The PDK used here is ASAP7 with modified .lib files: the timing, capacitance and power values were changed, while the .lef, .gds and wire RC files are unchanged. All results below are for the modified .lib, and differ from what the original PDK gives.

==> src/rtl/store_narrow_pkg.sv <==
// Shared definitions for the store narrowing path: mode codes, FSM encoding
// and the 16-bit representability check that the load side also uses.
package store_pkg;

  localparam logic MODE_HALF = 1'b0;
  localparam logic MODE_WORD = 1'b1;

  typedef logic [1:0] state_t;
  localparam state_t IDLE  = 2'd0;
  localparam state_t BEAT0 = 2'd1;
  localparam state_t BEAT1 = 2'd2;

  // True when sign-extending the low halfword reproduces the full word.
  function automatic logic fits_s16(input logic [31:0] data32);
    return data32 == {{16{data32[15]}}, data32[15:0]};
  endfunction

endpackage

==> src/rtl/store_narrow_if.sv <==
// Request side (32-bit stores) and beat side (16-bit port) of store_narrow,
// plus the overflow status/clear pair.
interface store_narrow_if #(parameter int AW = 16);

  logic          in_valid;
  logic          in_ready;
  logic [31:0]   in_data;
  logic          in_mode;
  logic [AW-1:0] in_addr;

  logic          out_valid;
  logic          out_ready;
  logic [15:0]   out_data;
  logic [AW-1:0] out_addr;
  logic          out_last;
  logic          out_ovf;

  logic          ovf_sticky;
  logic          ovf_clr;

  modport master (
    output in_valid, in_data, in_mode, in_addr, out_ready, ovf_clr,
    input  in_ready, out_valid, out_data, out_addr, out_last, out_ovf, ovf_sticky
  );

  modport slave (
    input  in_valid, in_data, in_mode, in_addr, out_ready, ovf_clr,
    output in_ready, out_valid, out_data, out_addr, out_last, out_ovf, ovf_sticky
  );

endinterface

==> src/rtl/store_narrow.sv <==
// Splits 32-bit store requests into 16-bit port beats: one beat for a
// halfword store (with overflow flag), two consecutive-address beats for a word.
module store_narrow
  import store_pkg::*;
#(
  parameter bit HI_FIRST = 1'b0,
  parameter int AW       = 16
) (
  input logic           clk,
  input logic           rst_n,
  store_narrow_if.slave bus
);

  state_t        state_q, state_d;
  logic [31:0]   data_q, data_d;
  logic          mode_q, mode_d;
  logic [AW-1:0] addr_q, addr_d;
  logic          ovf_q, ovf_d;
  logic          sticky_q, sticky_d;

  logic          out_valid, out_last, out_ovf, second, hi_sel;
  logic [15:0]   out_data;
  logic [AW-1:0] out_addr;
  logic          in_ready, in_acc, out_acc;

  // Beat fields are decoded from the held request, so they stay stable under back-pressure.
  always_comb begin
    out_valid = (state_q != IDLE);
    second    = (state_q == BEAT1);
    out_last  = out_valid && ((mode_q == MODE_HALF) || second);
    out_ovf   = out_valid && ovf_q;
    hi_sel    = (mode_q == MODE_WORD) && (second ^ HI_FIRST);
    out_data  = hi_sel ? data_q[31:16] : data_q[15:0];
    out_addr  = second ? addr_q + AW'(1) : addr_q;
    out_acc   = out_valid && bus.out_ready;
    in_ready  = (state_q == IDLE) || (out_acc && out_last);
    in_acc    = bus.in_valid && in_ready;
  end

  always_comb begin
    state_d  = state_q;
    data_d   = data_q;
    mode_d   = mode_q;
    addr_d   = addr_q;
    ovf_d    = ovf_q;
    sticky_d = sticky_q;

    if (in_acc) begin
      state_d = BEAT0;
      data_d  = bus.in_data;
      mode_d  = bus.in_mode;
      addr_d  = bus.in_addr;
      ovf_d   = (bus.in_mode == MODE_HALF) && !fits_s16(bus.in_data);
    end else if (out_acc) begin
      state_d = out_last ? IDLE : BEAT1;
    end

    // A flagged beat being accepted beats a simultaneous clear.
    if (out_acc && out_ovf) begin
      sticky_d = 1'b1;
    end else if (bus.ovf_clr) begin
      sticky_d = 1'b0;
    end
  end

  always_ff @(posedge clk or negedge rst_n) begin
    if (!rst_n) begin
      state_q  <= IDLE;
      data_q   <= '0;
      mode_q   <= MODE_HALF;
      addr_q   <= '0;
      ovf_q    <= 1'b0;
      sticky_q <= 1'b0;
    end else begin
      state_q  <= state_d;
      data_q   <= data_d;
      mode_q   <= mode_d;
      addr_q   <= addr_d;
      ovf_q    <= ovf_d;
      sticky_q <= sticky_d;
    end
  end

  assign bus.in_ready   = in_ready;
  assign bus.out_valid  = out_valid;
  assign bus.out_data   = out_data;
  assign bus.out_addr   = out_addr;
  assign bus.out_last   = out_last;
  assign bus.out_ovf    = out_ovf;
  assign bus.ovf_sticky = sticky_q;

endmodule
==> src/flat_wrapper.sv <==
// flat-port wrapper written by rule: the top's interface ports become plain ports
module store_narrow_flat import store_pkg::*;
#(
  parameter bit HI_FIRST = 1'b0,
  parameter int AW       = 16
)
  (clk, rst_n, bus_in_valid, bus_in_data, bus_in_mode, bus_in_addr, bus_out_ready, bus_ovf_clr, bus_in_ready, bus_out_valid, bus_out_data, bus_out_addr, bus_out_last, bus_out_ovf, bus_ovf_sticky);
  store_narrow_if #(.AW(AW)) bus_i ();
  input logic clk;
  input logic rst_n;
  input wire logic [$bits(bus_i.in_valid)-1:0] bus_in_valid;
  input wire logic [$bits(bus_i.in_data)-1:0] bus_in_data;
  input wire logic [$bits(bus_i.in_mode)-1:0] bus_in_mode;
  input wire logic [$bits(bus_i.in_addr)-1:0] bus_in_addr;
  input wire logic [$bits(bus_i.out_ready)-1:0] bus_out_ready;
  input wire logic [$bits(bus_i.ovf_clr)-1:0] bus_ovf_clr;
  output wire logic [$bits(bus_i.in_ready)-1:0] bus_in_ready;
  output wire logic [$bits(bus_i.out_valid)-1:0] bus_out_valid;
  output wire logic [$bits(bus_i.out_data)-1:0] bus_out_data;
  output wire logic [$bits(bus_i.out_addr)-1:0] bus_out_addr;
  output wire logic [$bits(bus_i.out_last)-1:0] bus_out_last;
  output wire logic [$bits(bus_i.out_ovf)-1:0] bus_out_ovf;
  output wire logic [$bits(bus_i.ovf_sticky)-1:0] bus_ovf_sticky;
  assign bus_i.in_valid = bus_in_valid;
  assign bus_i.in_data = bus_in_data;
  assign bus_i.in_mode = bus_in_mode;
  assign bus_i.in_addr = bus_in_addr;
  assign bus_i.out_ready = bus_out_ready;
  assign bus_i.ovf_clr = bus_ovf_clr;
  assign bus_in_ready = bus_i.in_ready;
  assign bus_out_valid = bus_i.out_valid;
  assign bus_out_data = bus_i.out_data;
  assign bus_out_addr = bus_i.out_addr;
  assign bus_out_last = bus_i.out_last;
  assign bus_out_ovf = bus_i.out_ovf;
  assign bus_ovf_sticky = bus_i.ovf_sticky;
  store_narrow #(.HI_FIRST(HI_FIRST), .AW(AW)) u_core (.clk(clk), .rst_n(rst_n), .bus(bus_i));
endmodule
==> config.mk <==
export PLATFORM = asap7
export DESIGN_NAME = store_narrow_flat
export DESIGN_NICKNAME = d
export VERILOG_FILES = /design/src/rtl/store_narrow_pkg.sv /design/src/rtl/store_narrow_if.sv /design/src/rtl/store_narrow.sv /design/src/flat_wrapper.sv
export SDC_FILE = /design/constraint.sdc
export NUM_CORES = 1
export LEC_CHECK = 0
export BUFFER_PORTS_ARGS = -buffer_cell BUFx2_ASAP7_75t_R
export CORE_AREA = 1 1 10.2 10.4
export CORNER = TC
export DETAILED_ROUTE_END_ITERATION = 10
export DIE_AREA = 0 0 11.2 11.4
export PLACE_DENSITY = 0.77
export REMOVE_ABC_BUFFERS = 1
export SLEW_MARGIN = 30
export SYNTH_ARGS = -nofsm -noshare
export SYNTH_HDL_FRONTEND = slang
export SYNTH_SLANG_ARGS = --single-unit
export TC_NLDM_LIB_FILES = /design/modified/asap7sc7p5t_AO_RVT_TT_nldm_211120.lib /design/modified/asap7sc7p5t_INVBUF_RVT_TT_nldm_220122.lib /design/modified/asap7sc7p5t_OA_RVT_TT_nldm_211120.lib /design/modified/asap7sc7p5t_SIMPLE_RVT_TT_nldm_211120.lib /design/modified/asap7sc7p5t_SEQ_RVT_TT_nldm_220123.lib
export TNS_END_PERCENT = 20
==> constraint.sdc <==
# times in ps, capacitances in fF
create_clock -name clk -period 445 [get_ports clk]
set_input_delay 44.5 -clock clk [delete_from_list [all_inputs] [get_ports clk]]
set_output_delay 44.5 -clock clk [all_outputs]
set_load 5 [all_outputs]
==> asap7_excerpts/config.mk <==
# From asap7/config.mk (excerpt)
# A value set with ?= is a default, which the design's own settings replace.
export DONT_USE_CELLS          = *x1p*_ASAP7* *xp*_ASAP7*
export DONT_USE_CELLS          += SDF* ICG*
export MIN_ROUTING_LAYER       ?= M2
export MIN_CLK_ROUTING_LAYER   ?= M4
export MAX_ROUTING_LAYER       ?= M7
==> asap7_excerpts/tech.lef <==
# From asap7/lef/asap7_tech_1x_201209.lef (excerpt)
LAYER M1
  TYPE ROUTING ;
  DIRECTION VERTICAL ;
  PITCH 0.036 ;
  WIDTH 0.018 ;
END M1
LAYER M2
  TYPE ROUTING ;
  DIRECTION HORIZONTAL ;
  WIDTH 0.018 ;
  PITCH 0.045 0.036 ;
END M2
LAYER M3
  TYPE ROUTING ;
  DIRECTION VERTICAL ;
  PITCH 0.036 ;
  WIDTH 0.018 ;
END M3
LAYER M4
  TYPE ROUTING ;
  DIRECTION HORIZONTAL ;
  PITCH 0.048 ;
  WIDTH 0.024 ;
END M4
LAYER M5
  TYPE ROUTING ;
  DIRECTION VERTICAL ;
  PITCH 0.048 ;
  WIDTH 0.024 ;
END M5
LAYER M6
  TYPE ROUTING ;
  DIRECTION HORIZONTAL ;
  PITCH 0.064 ;
  WIDTH 0.032 ;
END M6
LAYER M7
  TYPE ROUTING ;
  DIRECTION VERTICAL ;
  PITCH 0.064 ;
  WIDTH 0.032 ;
  TYPE ROUTING ;
  DIRECTION VERTICAL ;
END M7
# From asap7/lef/asap7sc7p5t_28_R_1x_220121a.lef (excerpt)
SITE asap7sc7p5t
  CLASS CORE ;
  SIZE 0.054 BY 0.270 ;
END asap7sc7p5t
==> asap7_excerpts/setRC.tcl <==
# From asap7/setRC.tcl (excerpt)
# Resistance in kohm and capacitance in fF, per um of wire. Final timing uses extracted values instead.
set_layer_rc -layer M2 -resistance 4.62311E-02 -capacitance 1.84542E-01
set_layer_rc -layer M3 -resistance 3.63251E-02 -capacitance 1.53955E-01
set_layer_rc -layer M4 -resistance 2.03083E-02 -capacitance 1.89434E-01
set_layer_rc -layer M5 -resistance 1.93005E-02 -capacitance 1.71593E-01
set_layer_rc -layer M6 -resistance 1.18619E-02 -capacitance 1.76146E-01
set_layer_rc -layer M7 -resistance 1.25311E-02 -capacitance 1.47030E-01
set_wire_rc -signal -resistance 3.23151E-02 -capacitance 1.73323E-01
set_wire_rc -clock -resistance 5.13971E-02 -capacitance 1.44549E-01
==> asap7_excerpts/modified/cells.lib <==
/* modified .lib (not the original values) */
/* Excerpt of the modified library that the flow read. Cells: for some kinds of gate, the type with
   the most total area after synthesis of run 1. It also covers part of the worst setup path after
   layout of run 1. Delay tables are given for some arcs of that path, cut to the rows and columns
   near its slews and loads. Of an arc's conditions, only those that set its delay on the path are
   kept. Further tables are examples, with their first few index points only. Units and nominal
   conditions, the same in each file, are given once. Everything else is left out. */
/* /design/modified/asap7sc7p5t_AO_RVT_TT_nldm_211120.lib (modified) */
library (asap7sc7p5t_AO_RVT_TT_nldm_211120) {
  delay_model : table_lookup;
  capacitive_load_unit (1,ff);
  leakage_power_unit : "1pW";
  time_unit : "1ps";
  voltage_unit : "1V";
  input_threshold_pct_fall : 50;
  input_threshold_pct_rise : 50;
  nom_voltage : 0.7;
  output_threshold_pct_fall : 50;
  output_threshold_pct_rise : 50;
  slew_lower_threshold_pct_fall : 10;
  slew_lower_threshold_pct_rise : 10;
  slew_upper_threshold_pct_fall : 90;
  slew_upper_threshold_pct_rise : 90;
  lu_table_template (delay_template_7x7_x1) {
    variable_1 : input_net_transition;
    variable_2 : total_output_net_capacitance;
  }
  power_lut_template (power_template_7x7_x1) {
    variable_1 : input_transition_time;
    variable_2 : total_output_net_capacitance;
  }
  cell (AO21x1_ASAP7_75t_R) {
    area : 0.08748;
    leakage_power () {
      value : 127.4;
    }
    pin (Y) {
      direction : output;
      function : "(A1 * A2) + (B)";
      max_capacitance : 46.08;
      timing () {
        related_pin : "A1";
        timing_sense : positive_unate;
        timing_type : combinational;
        cell_rise (delay_template_7x7_x1) {
          index_1 ("5, 10, 20");
          index_2 ("0.72, 1.44");
          values ( \
            "10.7702, 12.8842", \
            "11.4859, 13.5988", \
            "12.8004, 14.9156" \
          );
        }
      }
      internal_power () {
        related_pin : "B";
        when : "(!A1 * !A2)";
        rise_power (power_template_7x7_x1) {
          index_1 ("5, 10, 20");
          index_2 ("0.72, 1.44, 2.88");
          values ( \
            "0.0788362, 0.0819983, 0.0845871", \
            "0.0755914, 0.0785749, 0.0812588", \
            "0.0724121, 0.0749266, 0.0783136" \
          );
        }
      }
    }
    pin (A1) {
      direction : input;
      capacitance : 0.472621;
      rise_capacitance : 0.472621;
      fall_capacitance : 0.465357;
    }
    pin (A2) {
      direction : input;
      capacitance : 0.484517;
      rise_capacitance : 0.484517;
      fall_capacitance : 0.484168;
    }
    pin (B) {
      direction : input;
      capacitance : 0.485126;
      rise_capacitance : 0.479833;
      fall_capacitance : 0.485126;
    }
  }
}
/* /design/modified/asap7sc7p5t_INVBUF_RVT_TT_nldm_220122.lib (modified) */
library (asap7sc7p5t_INVBUF_RVT_TT_nldm_211120) {
  lu_table_template (delay_template_7x7_x1) {
    variable_1 : input_net_transition;
    variable_2 : total_output_net_capacitance;
  }
  cell (BUFx2_ASAP7_75t_R) {
    area : 0.0729;
    leakage_power () {
      value : 132.333;
    }
    pin (Y) {
      direction : output;
      function : "A";
      max_capacitance : 92.16;
      timing () {
        related_pin : "A";
        timing_sense : positive_unate;
        timing_type : combinational;
        cell_rise (delay_template_7x7_x1) {
          index_1 ("5, 10, 20");
          index_2 ("2.88, 5.76");
          values ( \
            "18.6502, 24.1528", \
            "20.2232, 25.8266", \
            "23.2187, 28.6969" \
          );
        }
      }
    }
    pin (A) {
      direction : input;
      capacitance : 0.427423;
      rise_capacitance : 0.427423;
      fall_capacitance : 0.427384;
    }
  }
  cell (INVx1_ASAP7_75t_R) {
    area : 0.04374;
    leakage_power () {
      value : 38.3691;
    }
    pin (Y) {
      direction : output;
      function : "!A";
      max_capacitance : 46.08;
      timing () {
        related_pin : "A";
        timing_sense : negative_unate;
        timing_type : combinational;
        cell_rise (delay_template_7x7_x1) {
          index_1 ("5, 10, 20");
          index_2 ("0.72, 1.44, 2.88");
          values ( \
            "4.28243, 6.10158, 9.65681", \
            "5.3936, 7.20186, 10.734", \
            "7.18778, 9.46653, 13.1221" \
          );
        }
      }
    }
    pin (A) {
      direction : input;
      capacitance : 0.607529;
      rise_capacitance : 0.607529;
      fall_capacitance : 0.607254;
    }
  }
}
/* /design/modified/asap7sc7p5t_OA_RVT_TT_nldm_211120.lib (modified) */
library (asap7sc7p5t_OA_RVT_TT_nldm_211120) {
  lu_table_template (delay_template_7x7_x1) {
    variable_1 : input_net_transition;
    variable_2 : total_output_net_capacitance;
  }
  cell (OAI21x1_ASAP7_75t_R) {
    area : 0.11664;
    leakage_power () {
      value : 89.6544;
    }
    pin (Y) {
      direction : output;
      function : "(!A1 * !A2) + (!B)";
      max_capacitance : 46.08;
      timing () {
        related_pin : "A1";
        timing_sense : negative_unate;
        timing_type : combinational;
        cell_rise (delay_template_7x7_x1) {
          index_1 ("5, 10");
          index_2 ("0.72, 1.44");
          values ( \
            "7.33544, 9.35879", \
            "8.41251, 10.4562" \
          );
        }
      }
    }
    pin (A1) {
      direction : input;
      capacitance : 1.14577;
      rise_capacitance : 1.14577;
      fall_capacitance : 1.12996;
    }
    pin (A2) {
      direction : input;
      capacitance : 0.981072;
      rise_capacitance : 0.981072;
      fall_capacitance : 0.980995;
    }
    pin (B) {
      direction : input;
      capacitance : 1.28821;
      rise_capacitance : 1.28601;
      fall_capacitance : 1.28821;
    }
  }
}
/* /design/modified/asap7sc7p5t_SIMPLE_RVT_TT_nldm_211120.lib (modified) */
library (asap7sc7p5t_SIMPLE_RVT_TT_nldm_211120) {
  lu_table_template (delay_template_7x7_x1) {
    variable_1 : input_net_transition;
    variable_2 : total_output_net_capacitance;
  }
  power_lut_template (power_template_7x7_x1) {
    variable_1 : input_transition_time;
    variable_2 : total_output_net_capacitance;
  }
  cell (AND2x2_ASAP7_75t_R) {
    area : 0.08748;
    leakage_power () {
      value : 164.765;
    }
    pin (Y) {
      direction : output;
      function : "(A * B)";
      max_capacitance : 92.16;
      timing () {
        related_pin : "A";
        timing_sense : positive_unate;
        timing_type : combinational;
        cell_rise (delay_template_7x7_x1) {
          index_1 ("5, 10, 20");
          index_2 ("1.44, 2.88, 5.76");
          values ( \
            "11.773, 13.9439, 17.7157", \
            "12.5068, 14.6712, 18.4575", \
            "13.9055, 16.0661, 19.8428" \
          );
        }
      }
    }
    pin (A) {
      direction : input;
      capacitance : 0.420494;
      rise_capacitance : 0.420494;
      fall_capacitance : 0.40899;
    }
    pin (B) {
      direction : input;
      capacitance : 0.4579;
      rise_capacitance : 0.457642;
      fall_capacitance : 0.4579;
    }
  }
  cell (NAND3x1_ASAP7_75t_R) {
    area : 0.16038;
    leakage_power () {
      value : 135.704;
    }
    pin (Y) {
      direction : output;
      function : "(!A) + (!B) + (!C)";
      max_capacitance : 46.08;
      timing () {
        related_pin : "A";
        timing_sense : negative_unate;
        timing_type : combinational;
        cell_rise (delay_template_7x7_x1) {
          index_1 ("5, 10, 20");
          index_2 ("0.72, 1.44");
          values ( \
            "5.44301, 7.23072", \
            "6.36065, 8.15858", \
            "8.23945, 10.1034" \
          );
        }
      }
    }
    pin (A) {
      direction : input;
      capacitance : 0.866699;
      rise_capacitance : 0.865968;
      fall_capacitance : 0.866699;
    }
    pin (B) {
      direction : input;
      capacitance : 0.844421;
      rise_capacitance : 0.844421;
      fall_capacitance : 0.808804;
    }
    pin (C) {
      direction : input;
      capacitance : 0.80936;
      rise_capacitance : 0.80936;
      fall_capacitance : 0.770379;
    }
  }
  cell (NOR2x1_ASAP7_75t_R) {
    area : 0.08748;
    leakage_power () {
      value : 98.4754;
    }
    pin (Y) {
      direction : output;
      function : "(!A * !B)";
      max_capacitance : 46.08;
      timing () {
        related_pin : "A";
        timing_sense : negative_unate;
        timing_type : combinational;
        cell_rise (delay_template_7x7_x1) {
          index_1 ("5, 10");
          index_2 ("0.72, 1.44");
          values ( \
            "5.50771, 7.17269", \
            "6.40001, 8.07812" \
          );
        }
      }
      internal_power () {
        related_pin : "B";
        rise_power (power_template_7x7_x1) {
          index_1 ("5, 10, 20");
          index_2 ("0.72, 1.44, 2.88");
          values ( \
            "0.228081, 0.232551, 0.235763", \
            "0.22085, 0.227728, 0.229636", \
            "0.215885, 0.21955, 0.223622" \
          );
        }
      }
    }
    pin (A) {
      direction : input;
      capacitance : 0.971319;
      rise_capacitance : 0.934831;
      fall_capacitance : 0.971319;
    }
    pin (B) {
      direction : input;
      capacitance : 0.986665;
      rise_capacitance : 0.986665;
      fall_capacitance : 0.984269;
    }
  }
  cell (OR4x1_ASAP7_75t_R) {
    area : 0.10206;
    leakage_power () {
      value : 88.8269;
    }
    pin (Y) {
      direction : output;
      function : "(A) + (B) + (C) + (D)";
      max_capacitance : 46.08;
    }
    pin (A) {
      direction : input;
      capacitance : 0.590213;
      rise_capacitance : 0.590213;
      fall_capacitance : 0.586573;
    }
    pin (B) {
      direction : input;
      capacitance : 0.546336;
      rise_capacitance : 0.535663;
      fall_capacitance : 0.546336;
    }
    pin (C) {
      direction : input;
      capacitance : 0.542299;
      rise_capacitance : 0.531659;
      fall_capacitance : 0.542299;
    }
    pin (D) {
      direction : input;
      capacitance : 0.56156;
      rise_capacitance : 0.549244;
      fall_capacitance : 0.56156;
    }
  }
  cell (OR5x1_ASAP7_75t_R) {
    area : 0.11664;
    pin (Y) {
      direction : output;
      function : "(A) + (B) + (C) + (D) + (E)";
      max_capacitance : 46.08;
      timing () {
        related_pin : "D";
        timing_sense : positive_unate;
        timing_type : combinational;
        cell_fall (delay_template_7x7_x1) {
          index_1 ("20, 40, 80");
          index_2 ("0.72, 1.44, 2.88");
          values ( \
            "34.4497, 37.7083, 42.9491", \
            "37.0052, 40.2733, 45.4987", \
            "40.9352, 44.2881, 49.6346" \
          );
        }
      }
    }
    pin (A) {
      direction : input;
      capacitance : 0.511494;
      rise_capacitance : 0.511494;
      fall_capacitance : 0.510144;
    }
    pin (B) {
      direction : input;
      capacitance : 0.46497;
      rise_capacitance : 0.453574;
      fall_capacitance : 0.46497;
    }
    pin (C) {
      direction : input;
      capacitance : 0.463326;
      rise_capacitance : 0.451603;
      fall_capacitance : 0.463326;
    }
    pin (D) {
      direction : input;
      capacitance : 0.46395;
      rise_capacitance : 0.452471;
      fall_capacitance : 0.46395;
    }
    pin (E) {
      direction : input;
      capacitance : 0.500885;
      rise_capacitance : 0.488574;
      fall_capacitance : 0.500885;
    }
  }
  cell (TIEHIx1_ASAP7_75t_R) {
    area : 0.04374;
    leakage_power () {
      value : 0.84176;
    }
    pin (H) {
      direction : output;
      function : "1";
    }
  }
  cell (XOR2x2_ASAP7_75t_R) {
    area : 0.16038;
    leakage_power () {
      value : 289.547;
    }
    pin (Y) {
      direction : output;
      function : "(A * !B) + (!A * B)";
      max_capacitance : 92.16;
      timing () {
        related_pin : "B";
        timing_sense : negative_unate;
        timing_type : combinational;
        when : "A";
        cell_rise (delay_template_7x7_x1) {
          index_1 ("10, 20");
          index_2 ("1.44, 2.88");
          values ( \
            "33.9322, 37.6848", \
            "37.362, 41.1142" \
          );
        }
      }
    }
    pin (A) {
      direction : input;
      capacitance : 0.681419;
      rise_capacitance : 0.620969;
      fall_capacitance : 0.681419;
    }
    pin (B) {
      direction : input;
      capacitance : 0.719303;
      rise_capacitance : 0.719303;
      fall_capacitance : 0.713609;
    }
  }
}
/* /design/modified/asap7sc7p5t_SEQ_RVT_TT_nldm_220123.lib (modified) */
library (asap7sc7p5t_SEQ_RVT_TT_nldm_220123) {
  lu_table_template (delay_template_7x7) {
    variable_1 : input_net_transition;
    variable_2 : total_output_net_capacitance;
  }
  power_lut_template (passive_power_template_7x1) {
    variable_1 : input_transition_time;
  }
  cell (DFFASRHQNx1_ASAP7_75t_R) {
    area : 0.37908;
    leakage_power () {
      value : 178.904;
    }
    pin (QN) {
      direction : output;
      function : "IQN";
      max_capacitance : 46.08;
      timing () {
        related_pin : "CLK";
        timing_sense : non_unate;
        timing_type : rising_edge;
        cell_fall (delay_template_7x7) {
          index_1 ("20, 40");
          index_2 ("2.88, 5.76, 11.52");
          values ( \
            "43.3837, 51.4426, 64.4154", \
            "46.7843, 54.8456, 67.8276" \
          );
        }
      }
    }
    pin (CLK) {
      direction : input;
      capacitance : 0.324029;
      rise_capacitance : 0.324029;
      fall_capacitance : 0.322767;
      internal_power () {
        when : "(!D * !RESETN * !SETN * !QN)";
        rise_power (passive_power_template_7x1) {
          index_1 ("5, 10, 20");
          values ( \
            "0.221622, 0.21921, 0.215159" \
          );
        }
      }
    }
    pin (D) {
      direction : input;
      capacitance : 0.393175;
      rise_capacitance : 0.393175;
      fall_capacitance : 0.391128;
    }
    pin (RESETN) {
      direction : input;
      capacitance : 0.517853;
      rise_capacitance : 0.517853;
      fall_capacitance : 0.516127;
    }
    pin (SETN) {
      direction : input;
      capacitance : 0.755615;
      rise_capacitance : 0.754068;
      fall_capacitance : 0.755615;
    }
    ff (IQN,IQNN) {
      clear : "!SETN";
      clocked_on : "CLK";
      next_state : "!D";
      preset : "!RESETN";
    }
  }
}
Results with the modified .lib:
The excerpt's cells in the synthesized netlist of run 1:

Cells by type
* DFFASRHQNx1: count 53, total area 20.091 um2
* AO21x1: count 51, total area 4.461 um2
* NOR2x1: count 48, total area 4.199 um2
* AND2x2: count 23, total area 2.012 um2
* XOR2x2: count 11, total area 1.764 um2
* BUFx2: count 16, total area 1.166 um2
* OR4x1: count 11, total area 1.123 um2
* OR5x1: count 4, total area 0.467 um2
* OAI21x1: count 3, total area 0.350 um2
* NAND3x1: count 2, total area 0.321 um2
* INVx1: count 7, total area 0.306 um2
* TIEHIx1: count 1, total area 0.044 um2
* types not in the excerpt (13): count 46, total area 5.088 um2
* all cells: count 276, total area 41.393 um2

Worst setup path after layout of run 1, arc by arc:

Loads are pin plus wire capacitance. Wire resistance can move a delay away from a plain table lookup.

* path kind: register to output
* launch clock arrival: 46.2 ps

Arc by arc
* DFFASRHQNx1: timing arc CLK to QN, transitions rise to fall, input wire delay 0.0 ps, input slew 30.9 ps, output load 4.92 fF, arc delay 50.8 ps
* OR4x1: timing arc A to Y, transitions fall to fall, input wire delay 0.3 ps, input slew 32.4 ps, output load 0.97 fF, arc delay 28.6 ps
* OR4x1: timing arc D to Y, transitions fall to fall, input wire delay 0.1 ps, input slew 11.4 ps, output load 8.26 fF, arc delay 47.8 ps
* OR5x1: timing arc D to Y, transitions fall to fall, input wire delay 1.1 ps, input slew 49.9 ps, output load 0.75 fF, arc delay 38.1 ps
* XOR2x2: timing arc B to Y, transitions fall to rise, input wire delay 0.1 ps, input slew 11.7 ps, output load 0.51 fF, arc delay 32.1 ps
* BUFx2: timing arc A to Y, transitions rise to rise, input wire delay 0.0 ps, input slew 8.6 ps, output load 5.13 fF, arc delay 23.9 ps

* arrival time: 269.6 ps
* required time: 400.5 ps
* slack: 130.9 ps

Results with the modified .lib:
==> results of run 1 <==
-- stage by stage --
stage,cells,hold WS (ps)
2_1_floorplan,309,31.8
3_3_place_gp,468,34.3
3_5_place_dp,468,34.6
4_1_cts,475,9.49
5_1_grt,475,6.02
6_report,475,9.84
-- final cells by class --
type | instances | area share
Tap cell | 68 | 0.0386
Tie cell | 53 | 0.0451
Timing Repair Buffer | 91 | 0.131
Multi-Input combinational cell | 196 | 0.377
Clock buffer | 7 | 0.0119
Sequential cell | 53 | 0.391
Inverter | 7 | 0.00596
-- placed cells by master (no fill, tap or decap), drive strengths merged, types with 11 or more instances in the layout --
| cell type | synthesis | final |
|---|---|---|
| AND2 | 23 | 23 |
| AO21 | 51 | 51 |
| AOI21 | 17 | 17 |
| BUF | 19 | 98 |
| DFFASRHQN | 53 | 53 |
| NOR2 | 48 | 48 |
| OR4 | 11 | 11 |
| TIEHI | 1 | 53 |
| XOR2 | 12 | 12 |
-- per-layer routing --
metal / part of all wire / vias up / global-route usage
M1: - / 1138 / -
M2: 0.38 / 1576 / 0.179
M3: 0.45 / 183 / 0.146
M4: 0.12 / 34 / 0.0321
M5: 0.040 / 0 / 0.0255
M6: 0 / 0 / 0
M7: 0 / - / 0
-- critical path: stages, from the launching register on --
cell         delay (ps)
DFFASRHQNx1          51
OR4x1                29
OR4x1                48
OR5x1                38
XOR2x2               32
BUFx2                24
-- cell families (layout without fill, tap and decap cells) --
family	count (synthesis)	in the layout	share of synthesized area
xor+xnor	13	13	0.0507
compound gates	77	77	0.182
flops	53	53	0.485
buf+inv	26	105	0.0461
simple gates	106	106	0.235
other cells	1	53	0.00106
-- state kept, by name (all words and copies together) (netlist names) --
register and cells:
u_core.addr_q 16, u_core.mode_q 1, u_core.state_q 2, u_core.ovf_q 1
u_core.bus.ovf_sticky 1, u_core.data_q 32
-- path summary, 6_finish.rpt --
path | startpoint | end | slack [ps] | cells after the start
worst min-delay path | bus_in_data[6] | u_core.data_q[6] | 10 | 2
min in group asynchronous | rst_n | u_core.addr_q[13] | 36 | 1
worst max-delay path | u_core.addr_q[1] | bus_out_addr[10] | 131 | 5
max in group asynchronous | rst_n | u_core.data_q[26] | 378 | 1
worst min register to register | u_core.ovf_q | u_core.ovf_q | 34 | 1
worst max register to register | u_core.state_q[1] | u_core.data_q[13] | 194 | 4
-- power groups by stage --
stage / combinational, uW / sequential, uW / clock [uW]
final: 355 / 249 / 54.6
after global routing: 371 / 254 / 59.4
after CTS: 358 / 249 / 55.9
after detailed placement: 357 / 253 / 0
after global placement: 354 / 251 / 0
after floorplan: 269 / 245 / 0
==> metrics.md, run 1 <==
| Metric | Value |
|---|---|
| IO Count | `between 90 and 100` |
| Reg area | `20.1 sq um` |
| Leading area contributor after synthesis | `DFFASRHQNx1` |
| DP HPWL | `roughly 600 um` |
| Power share of the sequential group | `0.378` |
| Mapped cell area | `around 41 sq um` |
| Outcome | `finished, final reports clean` |
| Die X | `11.2 um` |
| Post-CTS Resized | `0` |
| Clock share of power | `0.083` |
| Primary FF master, synth | `DFFASRHQNx1` |
| Yosys cell types | `25` |
| Internal power | `~370 uW` |
| P_sw | `292 uW` |
| Critical Path End Type | `output port` |
| Multi-input gate area | `19.3 sq um` |
| First-pass GRT wire length | `approximately 1300 um` |
| Worst Setup Slack, final | `approximately 130 ps` |
| Drc violations | `0` |
| Sequential-to-total area share from yosys stat | `0.485` |
| Fillers | `approximately 480` |
| Die area | `~130 sq um` |
| Worst-path clk slew | `~33 ps` |
| Via count | `between 2k and 3k` |
| Synth warn | `1` |
| Clk buf depth | `2` |
| Cts bufs inserted | `5` |
| Critical path data arrival time | `~270 ps` |
| Tcrit/Tclk final | `0.706` |
| Fin Setup TNS | `0 ps` |
| Final nets | `about 460` |
| Final non-filler cell area | `~51 sq um` |
| Routed wl M3 | `362 um` |
| Final design utilization | `0.613` |
| Post-Route WL | `roughly 800 um` |
| Worst EP required | `roughly 400 ps` |
| Worst vdd ir | `0.00305 V` |
| Diodes inserted | `0` |
| RSZ-0062 raised after global routing | `no` |
| Synth cell count leaders | `DFFASRHQNx1, AO21x1, NOR2x1, AND2x2, AOI21x1` |
| Grt total ovfl | `0` |
| Initial DRC count | `a little over 80` |
| Die span in y | `between 10 and 15 um` |
| Synthesized instance count | `about 280` |
| Syn avg cell area | `roughly 0.15 sq um` |
| PortBufs | `90` |
| H-tree levels | `2` |
| RePlAce Congestion | `0.535` |
| DRT M2 WL | `slightly above 300 um` |
| Top cells by area, synth | `DFFASRHQNx1, AO21x1, NOR2x1` |
| Setup Crit Path Kind | `register to output port` |
| Worst-Skew Late Latency | `around 46 ps` |
| Maximum Capacitance Violations | `0` |
| M4 WL | `between 90 and 100 um` |
| Post-DP Area | `approximately 50 sq um` |
| Switching Fraction | `0.443` |
| Share of cells above drive strength 1 | `0.342` |
| # setup viols final | `0` |
| Synth-to-Final Area Change | `24.1%` |
| Vias in the first global route | `about 2.9k` |
| CP startpoint kind | `register` |
| Synth top area share | `0.485` |
| #FFs+latches synth | `between 50 and 60` |
| Most common cell in the netlist | `DFFASRHQNx1` |
| CTS sink count | `53` |
| HP Class | `primary input to register` |
| Hold_buf cts | `0` |
| WL per Instance | `between 1.5 and 2 um` |
| Achievable clock frequency | `3.18 GHz` |
| Starting density of the core | `0.494` |
| Layout Skew | `between 3 and 4 ps` |
| Slew Limit Headroom | `0.484` |
| Max Slew Vio Count | `0` |
| Worst Path Max Fanout | `11` |
| CTS tree | `done` |
| Comb power frac | `0.539` |
| Power density over cell area | `between 10000 and 15000 mW/mm^2` |
| Fin crit period | `between 300 and 400 ps` |
| Final ANT Viol Nets | `0` |
| Core area | `83.8 sq um` |
| Gr usage total | `0.0775` |
| Rows | `34` |
| Vias per inst | `slightly above 6` |
| Asr flop ratio synth | `1.00` |
| Final hold vios | `0` |
| Total power draw | `about 660 uW` |
| Post-place setup slack | `between 150 and 200 ps` |
| 1st-pass router iterations | `3` |
| Measured slew at the worst slew-check pin | `around 170 ps` |
| Leak Pwr | `0.0292 uW` |
| Postcts setup bufs | `0` |
| CTS root buffer | `BUFx2` |
| Largest net degree at the start of global routing | `54` |
Note: power is estimated with default switching activity, not from simulation.
==> run 2: changes to the inputs <==
--- a/config.mk
+++ b/config.mk
@@ -6,10 +6,10 @@
 export NUM_CORES = 1
 export LEC_CHECK = 0
 export BUFFER_PORTS_ARGS = -buffer_cell BUFx2_ASAP7_75t_R
-export CORE_AREA = 1 1 10.2 10.4
+export CORE_AREA = 1 1 10.4 10.6
 export CORNER = TC
 export DETAILED_ROUTE_END_ITERATION = 10
-export DIE_AREA = 0 0 11.2 11.4
+export DIE_AREA = 0 0 11.4 11.6
 export PLACE_DENSITY = 0.77
 export REMOVE_ABC_BUFFERS = 1
 export SLEW_MARGIN = 30
==> constraint.sdc (replaced) <==
# times in ps, capacitances in fF
create_clock -name clk -period 280 [get_ports clk]
set_input_delay 28 -clock clk [delete_from_list [all_inputs] [get_ports clk]]
set_output_delay 28 -clock clk [all_outputs]
set_load 5 [all_outputs]
Results with the modified .lib:
==> run 2 against run 1 <==
  * Core utilization rose by 2.8 points
  * Worst hold slack got worse by 1.3 ps
  * Global-route usage is essentially flat
  * Setup slack got worse by 120 ps
  * Cell area grew 10%
  * Sequential power increased by 56%
  * Clock skew increased by 1.2 ps
  * Combinational power is 74% higher
  * Sequential share of layout area shrank 3.6 points
  * Cell count increased by 14%
  * Largest cell class unchanged
==> metrics.md, run 2 (same netlist as run 1, synthesis figures left out) <==
| Metric | Value |
|---|---|
| First-pass GRT wire length | `about 1400 um` |
| Final hold vios | `0` |
| Die span in y | `about 12 um` |
| Final nets | `around 530` |
| Hold path cells | `3` |
| Most frequent cells in the layout | `BUFx2, DFFASRHQNx1, TIEHIx1, AO21x1, NOR2x1` |
| Rows | `35` |
| Top delay family on crit path | `simple AND/OR/NAND/NOR gates` |
| Post-Route WL | `~830 um` |
| Synth-to-Final Area Change | `36.7%` |
| CP max stage delay | `just over 40 ps` |
| DP HPWL | `590 um` |
| Worst-Skew Late Latency | `between 40 and 50 ps` |
| Vias per inst | `between 5 and 6` |
| Setup Crit Path Kind | `register to output port` |
| Reg2reg end | `u_core.data_q[11]` |
| HP Class | `primary input to register` |
| CTS root buffer | `BUFx2` |
| Slowest CP cell | `OR4x2` |
| Initial DRC count | `65` |
| Measured slew at the worst slew-check pin | `165 ps` |
| WL per Instance | `between 1.5 and 2 um` |
| Final non-filler cell area | `56.6 sq um` |
| Worst path bufs/invs | `2` |
| Slew Limit Headroom | `0.486` |
| Die area | `132 sq um` |
| Maximum Capacitance Violations | `0` |
| Worst Path Max Fanout | `7` |
| H-tree levels | `2` |
| Gr usage total | `0.0770` |
| Diodes inserted | `0` |
| Power density over cell area | `19300 mW/mm^2` |
| Clk buf depth | `2` |
| R2R depth | `5` |
| RSZ-0062 raised after global routing | `yes` |
| CTS tree | `done` |
| Drc violations | `0` |
| Share of cells above drive strength 1 | `0.434` |
| Starting density of the core | `0.469` |
| DRT M2 WL | `317 um` |
| Fin crit period | `roughly 270 ps` |
| Leak Pwr | `approximately 0.035 uW` |
| Achievable clock frequency | `between 3 and 4 GHz` |
| R2R setup slack | `between 70 and 80 ps` |
| Worst vdd ir | `roughly 0.0057 V` |
| Largest net degree at the start of global routing | `54` |
| Top reg by flops | `u_core.data_q` |
| Critical Path End Type | `output port` |
| Hold Path Origin | `bus_in_data[2]` |
| Final ANT Viol Nets | `0` |
| Layout Skew | `between 4 and 5 ps` |
| CP startpoint kind | `register` |
| RePlAce Congestion | `approximately 0.54` |
| Outcome | `finished, final reports clean` |
| Via count | `3194` |
| Tcrit/Tclk final | `0.974` |
| Routed wl M3 | `391 um` |
| PortBufs | `90` |
| Worst EP required | `252 ps` |
| Grt total ovfl | `0` |
| Worst-path clk slew | `roughly 33 ps` |
| Core area | `roughly 88 sq um` |
| Commonest non-fill, non-tap cell in the layout | `BUFx2` |
| FF-to-FF Start | `u_core.state_q[0]` |
| Largest register FFs | `32` |
| Largest regs | `u_core.data_q x32, u_core.addr_q x16, u_core.state_q x2` |
| Cts bufs inserted | `5` |
| Max Slew Vio Count | `0` |
| Critical path data arrival time | `approximately 240 ps` |
| IO Count | `just over 90` |
| # setup viols final | `0` |
| Die X | `11.4 um` |
| Top cell by count, worst path | `BUFx6f` |
| 1st-pass router iterations | `4` |
| Post-DP Area | `51.0 sq um` |
| Worst hold endpoint | `u_core.data_q[2]` |
| M4 WL | `91 um` |
| Vias in the first global route | `3146` |
| Crit-path cells | `OR4x1 > OR4x2 > BUFx6f > OR3x1 > XOR2x2 > BUFx6f` |
| CTS sink count | `53` |
| Fin Setup TNS | `0 ps` |
[run 2: cell count changes in the layout (fill, tap and decap cells not counted)]
cell and delta:
BUFx2 +48, BUFx3 +12, BUFx6f +3, BUFx4f +1, INVx2 +1, OR4x1 -1
OR4x2 +1
[run 2: through the flow]
stage                     setup WS [ps]  hold WS [ps]  cells  power [uW]   util
after global routing              -2.35          4.30    542        1140  0.641
after floorplan                    52.8          15.3    309         818      -
after global placement             37.5          34.3    471         965  0.577
final                              7.23          8.58    542        1090  0.641
after detailed placement           35.1          34.5    471         971  0.577
after CTS                         0.645         0.356    534        1080  0.631
[run 2: worst register-to-register path, stage by stage (launching register included)]
cell         delay (ps)
DFFASRHQNx1          42
BUFx3                20
OA21x2               16
OA21x2               38
BUFx6f               41
AO21x1               34
[run 2: final cells by class]
class	count	area, sq um
Multi-Input combinational cell	196	19.4
Tie cell	53	2.32
Fill cell	486	31.7
Timing Repair Buffer	155	11.8
Tap cell	70	2.04
Sequential cell	53	20.1
Clock inverter	1	0.0583
Inverter	7	0.306
Clock buffer	7	0.612
[run 2: worst max path at each step]
stage | start | endpoint | slack, ps | depth (start not counted)
floorplan | u_core.state_q[1] | u_core.mode_q | 53 | 3
global placement | u_core.addr_q[1] | bus_out_addr[10] | 37 | 5
detailed placement | u_core.addr_q[1] | bus_out_addr[10] | 35 | 5
CTS | u_core.state_q[0] | bus_out_addr[10] | 0.6 | 5
global route | u_core.addr_q[4] | bus_out_addr[8] | -2 | 6
finish | u_core.addr_q[4] | bus_out_addr[8] | 7 | 6
[run 2: report_power, final]
| group | internal, uW | leakage [uW] | total, uW | switching [uW] |
|---|---|---|---|---|
| sequential | 296 | 0.00562 | 388 | 91.5 |
| combinational | 287 | 0.0286 | 617 | 329 |
| clock | 36.0 | 0.000667 | 88.0 | 52.0 |
[run 2: timing repair]
action | CTS | global route
setup buffers | 4 | 7
hold buffers | 51 | 1
gates resized for setup | 1 | 9
pin swaps | 1 | 2
hold endpoints to repair | 50 | 1
endpoints found under the setup margin | 8 | 6
[run 2: per-layer routing]
| metal | GRT usage | up-vias | share of wire |
|---|---|---|---|
| M1 | - | 1267 | - |
| M2 | 0.173 | 1716 | 0.38 |
| M3 | 0.154 | 177 | 0.47 |
| M4 | 0.0272 | 34 | 0.11 |
| M5 | 0.0221 | 0 | 0.036 |
| M6 | 0 | 0 | 0 |
| M7 | 0 | - | 0 |
==> run 3: changes to the inputs <==
--- a/config.mk
+++ b/config.mk
@@ -6,12 +6,16 @@
 export NUM_CORES = 1
 export LEC_CHECK = 0
 export BUFFER_PORTS_ARGS = -buffer_cell BUFx2_ASAP7_75t_R
-export CORE_AREA = 1 1 10.4 10.6
+export CELL_PAD_IN_SITES_DETAIL_PLACEMENT = 0
+export CELL_PAD_IN_SITES_GLOBAL_PLACEMENT = 1
+export CORE_AREA = 1 1 11.6 11.8
 export CORNER = TC
 export DETAILED_ROUTE_END_ITERATION = 10
-export DIE_AREA = 0 0 11.4 11.6
-export PLACE_DENSITY = 0.77
+export DIE_AREA = 0 0 12.6 12.8
+export GPL_ROUTABILITY_DRIVEN = 0
+export PLACE_DENSITY_LB_ADDON = 0.1
 export REMOVE_ABC_BUFFERS = 1
+export SKIP_LAST_GASP = 1
 export SLEW_MARGIN = 30
 export SYNTH_ARGS = -nofsm -noshare
 export SYNTH_HDL_FRONTEND = slang
Results with the modified .lib:
==> run 3 against run 2 <==
  * Register-to-register slack improved by 3 ps
  * Cell count grew 2.8%
  * Combinational power up 4.2%
  * First-iteration DRC count rose by 77%
  * Count of clock-buffer cells in the layout up 1
  * Highest routed layer unchanged
  * Critical path depth decreased by 1
  * Non-clock buffer count up 6
  * Via count rose by 0.44%
  * Clock skew shrank 1.5 ps
  * Routed wire length grew 9.6%
==> metrics.md, run 3 (same netlist as run 1, synthesis figures left out) <==
| Metric | Value |
|---|---|
| PortBufs | `90` |
| Largest regs | `u_core.data_q x32, u_core.addr_q x16, u_core.state_q x2` |
| Critical Path End Type | `output port` |
| Worst-Skew Late Latency | `47 ps` |
| Grt total ovfl | `0` |
| Final hold vios | `0` |
| DRT M2 WL | `367 um` |
| DP HPWL | `just over 600 um` |
| HP Class | `primary input to register` |
| Placed cell count | `480` |
| Achievable clock frequency | `roughly 3.7 GHz` |
| Top layer in use | `M5` |
| Gr usage total | `0.0693` |
| Layout Skew | `~2.8 ps` |
| Post-Route WL | `roughly 900 um` |
| Measured slew at the worst slew-check pin | `between 150 and 200 ps` |
| Via count | `between 3k and 4k` |
| Largest net degree at the start of global routing | `54` |
| RSZ-0062 raised after global routing | `yes` |
| Worst vdd ir | `between 0.007 and 0.008 V` |
| Fin Setup TNS | `0 ps` |
| Vias per inst | `roughly 5.8` |
| WL per Instance | `about 1.6 um` |
| Worst Setup Slack, final | `roughly 8.3 ps` |
| Fin crit period | `272 ps` |
| IO Count | `between 90 and 100` |
| Final non-filler cell area | `approximately 58 sq um` |
| Core area | `about 110 sq um` |
| Top reg by flops | `u_core.data_q` |
| CTS sink count | `53` |
| Most frequent cells in the layout | `BUFx2, DFFASRHQNx1, TIEHIx1, AO21x1, NOR2x1` |
| Slew Limit Headroom | `0.450` |
| Diodes inserted | `0` |
| Vias in the first global route | `3149` |
| Die area | `161 sq um` |
| Tcrit/Tclk final | `0.970` |
| CTS tree | `done` |
| # setup viols final | `0` |
| Die X | `12.6 um` |
| Max Slew Vio Count | `0` |
| Maximum Capacitance Violations | `0` |
| Largest register FFs | `32` |
| Final ANT Viol Nets | `0` |
| Post-place setup slack | `between 30 and 40 ps` |
| Leak Pwr | `0.0356 uW` |
| Power density over cell area | `19800 mW/mm^2` |
| Rows | `39` |
| Starting density of the core | `0.373` |
| Final std cells w/o fill | `around 560` |
| Total power draw | `between 1000 and 1500 uW` |
| R2R setup slack | `just over 80 ps` |
| Cts bufs inserted | `5` |
| Outcome | `finished, final reports clean` |
| Die span in y | `12.8 um` |
| Routed wl M3 | `between 400 and 500 um` |
| First-pass GRT wire length | `1460 um` |
| Hold path cells | `3` |
| CTS root buffer | `BUFx2` |
| Commonest non-fill, non-tap cell in the layout | `BUFx2` |
| Critical path data arrival time | `~240 ps` |
| Clk buf depth | `2` |
| Final nets | `between 500 and 600` |
| CP startpoint kind | `register` |
| Drc violations | `0` |
| Synth-to-Final Area Change | `39.2%` |
| 1st-pass router iterations | `2` |
| Share of cells above drive strength 1 | `0.441` |
| H-tree levels | `2` |
| Setup Crit Path Kind | `register to output port` |
| Worst Path Max Fanout | `5` |
| Initial DRC count | `115` |
| R2R depth | `5` |
| Worst-path clk slew | `between 30 and 40 ps` |
| M4 WL | `~73 um` |
| Worst EP required | `252 ps` |
| Post-DP Area | `51.3 sq um` |
[run 3: cell count changes in the layout (fill, tap and decap cells not counted)]
cell / before / now
BUFx3: 12 / 20
BUFx10: 0 / 1
BUFx2: 144 / 143
BUFx4f: 1 / 0
BUFx6f: 4 / 3
BUFx8: 1 / 2
INVx2: 1 / 0
OR4x1: 10 / 11
[run 3: routing by layer]
layer	track usage	vias up
M5	0.0219	0
M6	0	0
M4	0.0294	44
M1	-	1283
M2	0.153	1726
M7	0	-
M3	0.136	155
[run 3: power breakdown]
part           total, uW  internal (uW)  switching, uW
registers            384            296           88.1
logic                643            305            338
clock network        115           59.3           55.8
total               1140            660            482
[run 3: worst paths after layout]
check / from / to
worst max-delay path: u_core.addr_q[4] / bus_out_addr[9]
worst min-delay path: bus_in_data[3] / u_core.data_q[3]
worst max register to register: u_core.state_q[0] / u_core.addr_q[14]
worst min register to register: u_core.ovf_q / u_core.ovf_q
max in group asynchronous: rst_n / u_core.data_q[1]
min in group asynchronous: rst_n / u_core.addr_q[14]
[run 3: critical path, stage by stage, from the launching register on]
cell and delay (ps):
DFFASRHQNx1 39, OR4x1 32, OR4x2 39, OR4x1 29, XOR2x2 32, BUFx2 24
[run 3: timing repair]
action | 4_1_cts | 5_1_grt
pin swaps | 1 | 3
setup buffers | 6 | 10
hold buffers | 52 | 0
cloned | 0 | 1
resized for setup | 1 | 6
endpoints found under the hold margin | 53 | 0
endpoints found under the setup margin | 8 | 6
[run 3: area by class of cell]
class                   count  area [sq um]
fillers                   638          53.3
flip-flops and latches     53          20.1
multi-input cells         197          19.5
repair buffers            161          12.2
tie cells                  53          2.32
well taps                  78          2.27
clock buffers               8         0.919
inverters                   7         0.306
[run 3: through the flow]
step | utilization | hold slack, ps
after global placement | 0.462 | 34.5
after detailed placement | 0.462 | 34.8
after floorplan | - | 15.3
after CTS | 0.510 | 4.81
final | 0.520 | 6.20
after global routing | 0.520 | 0.620
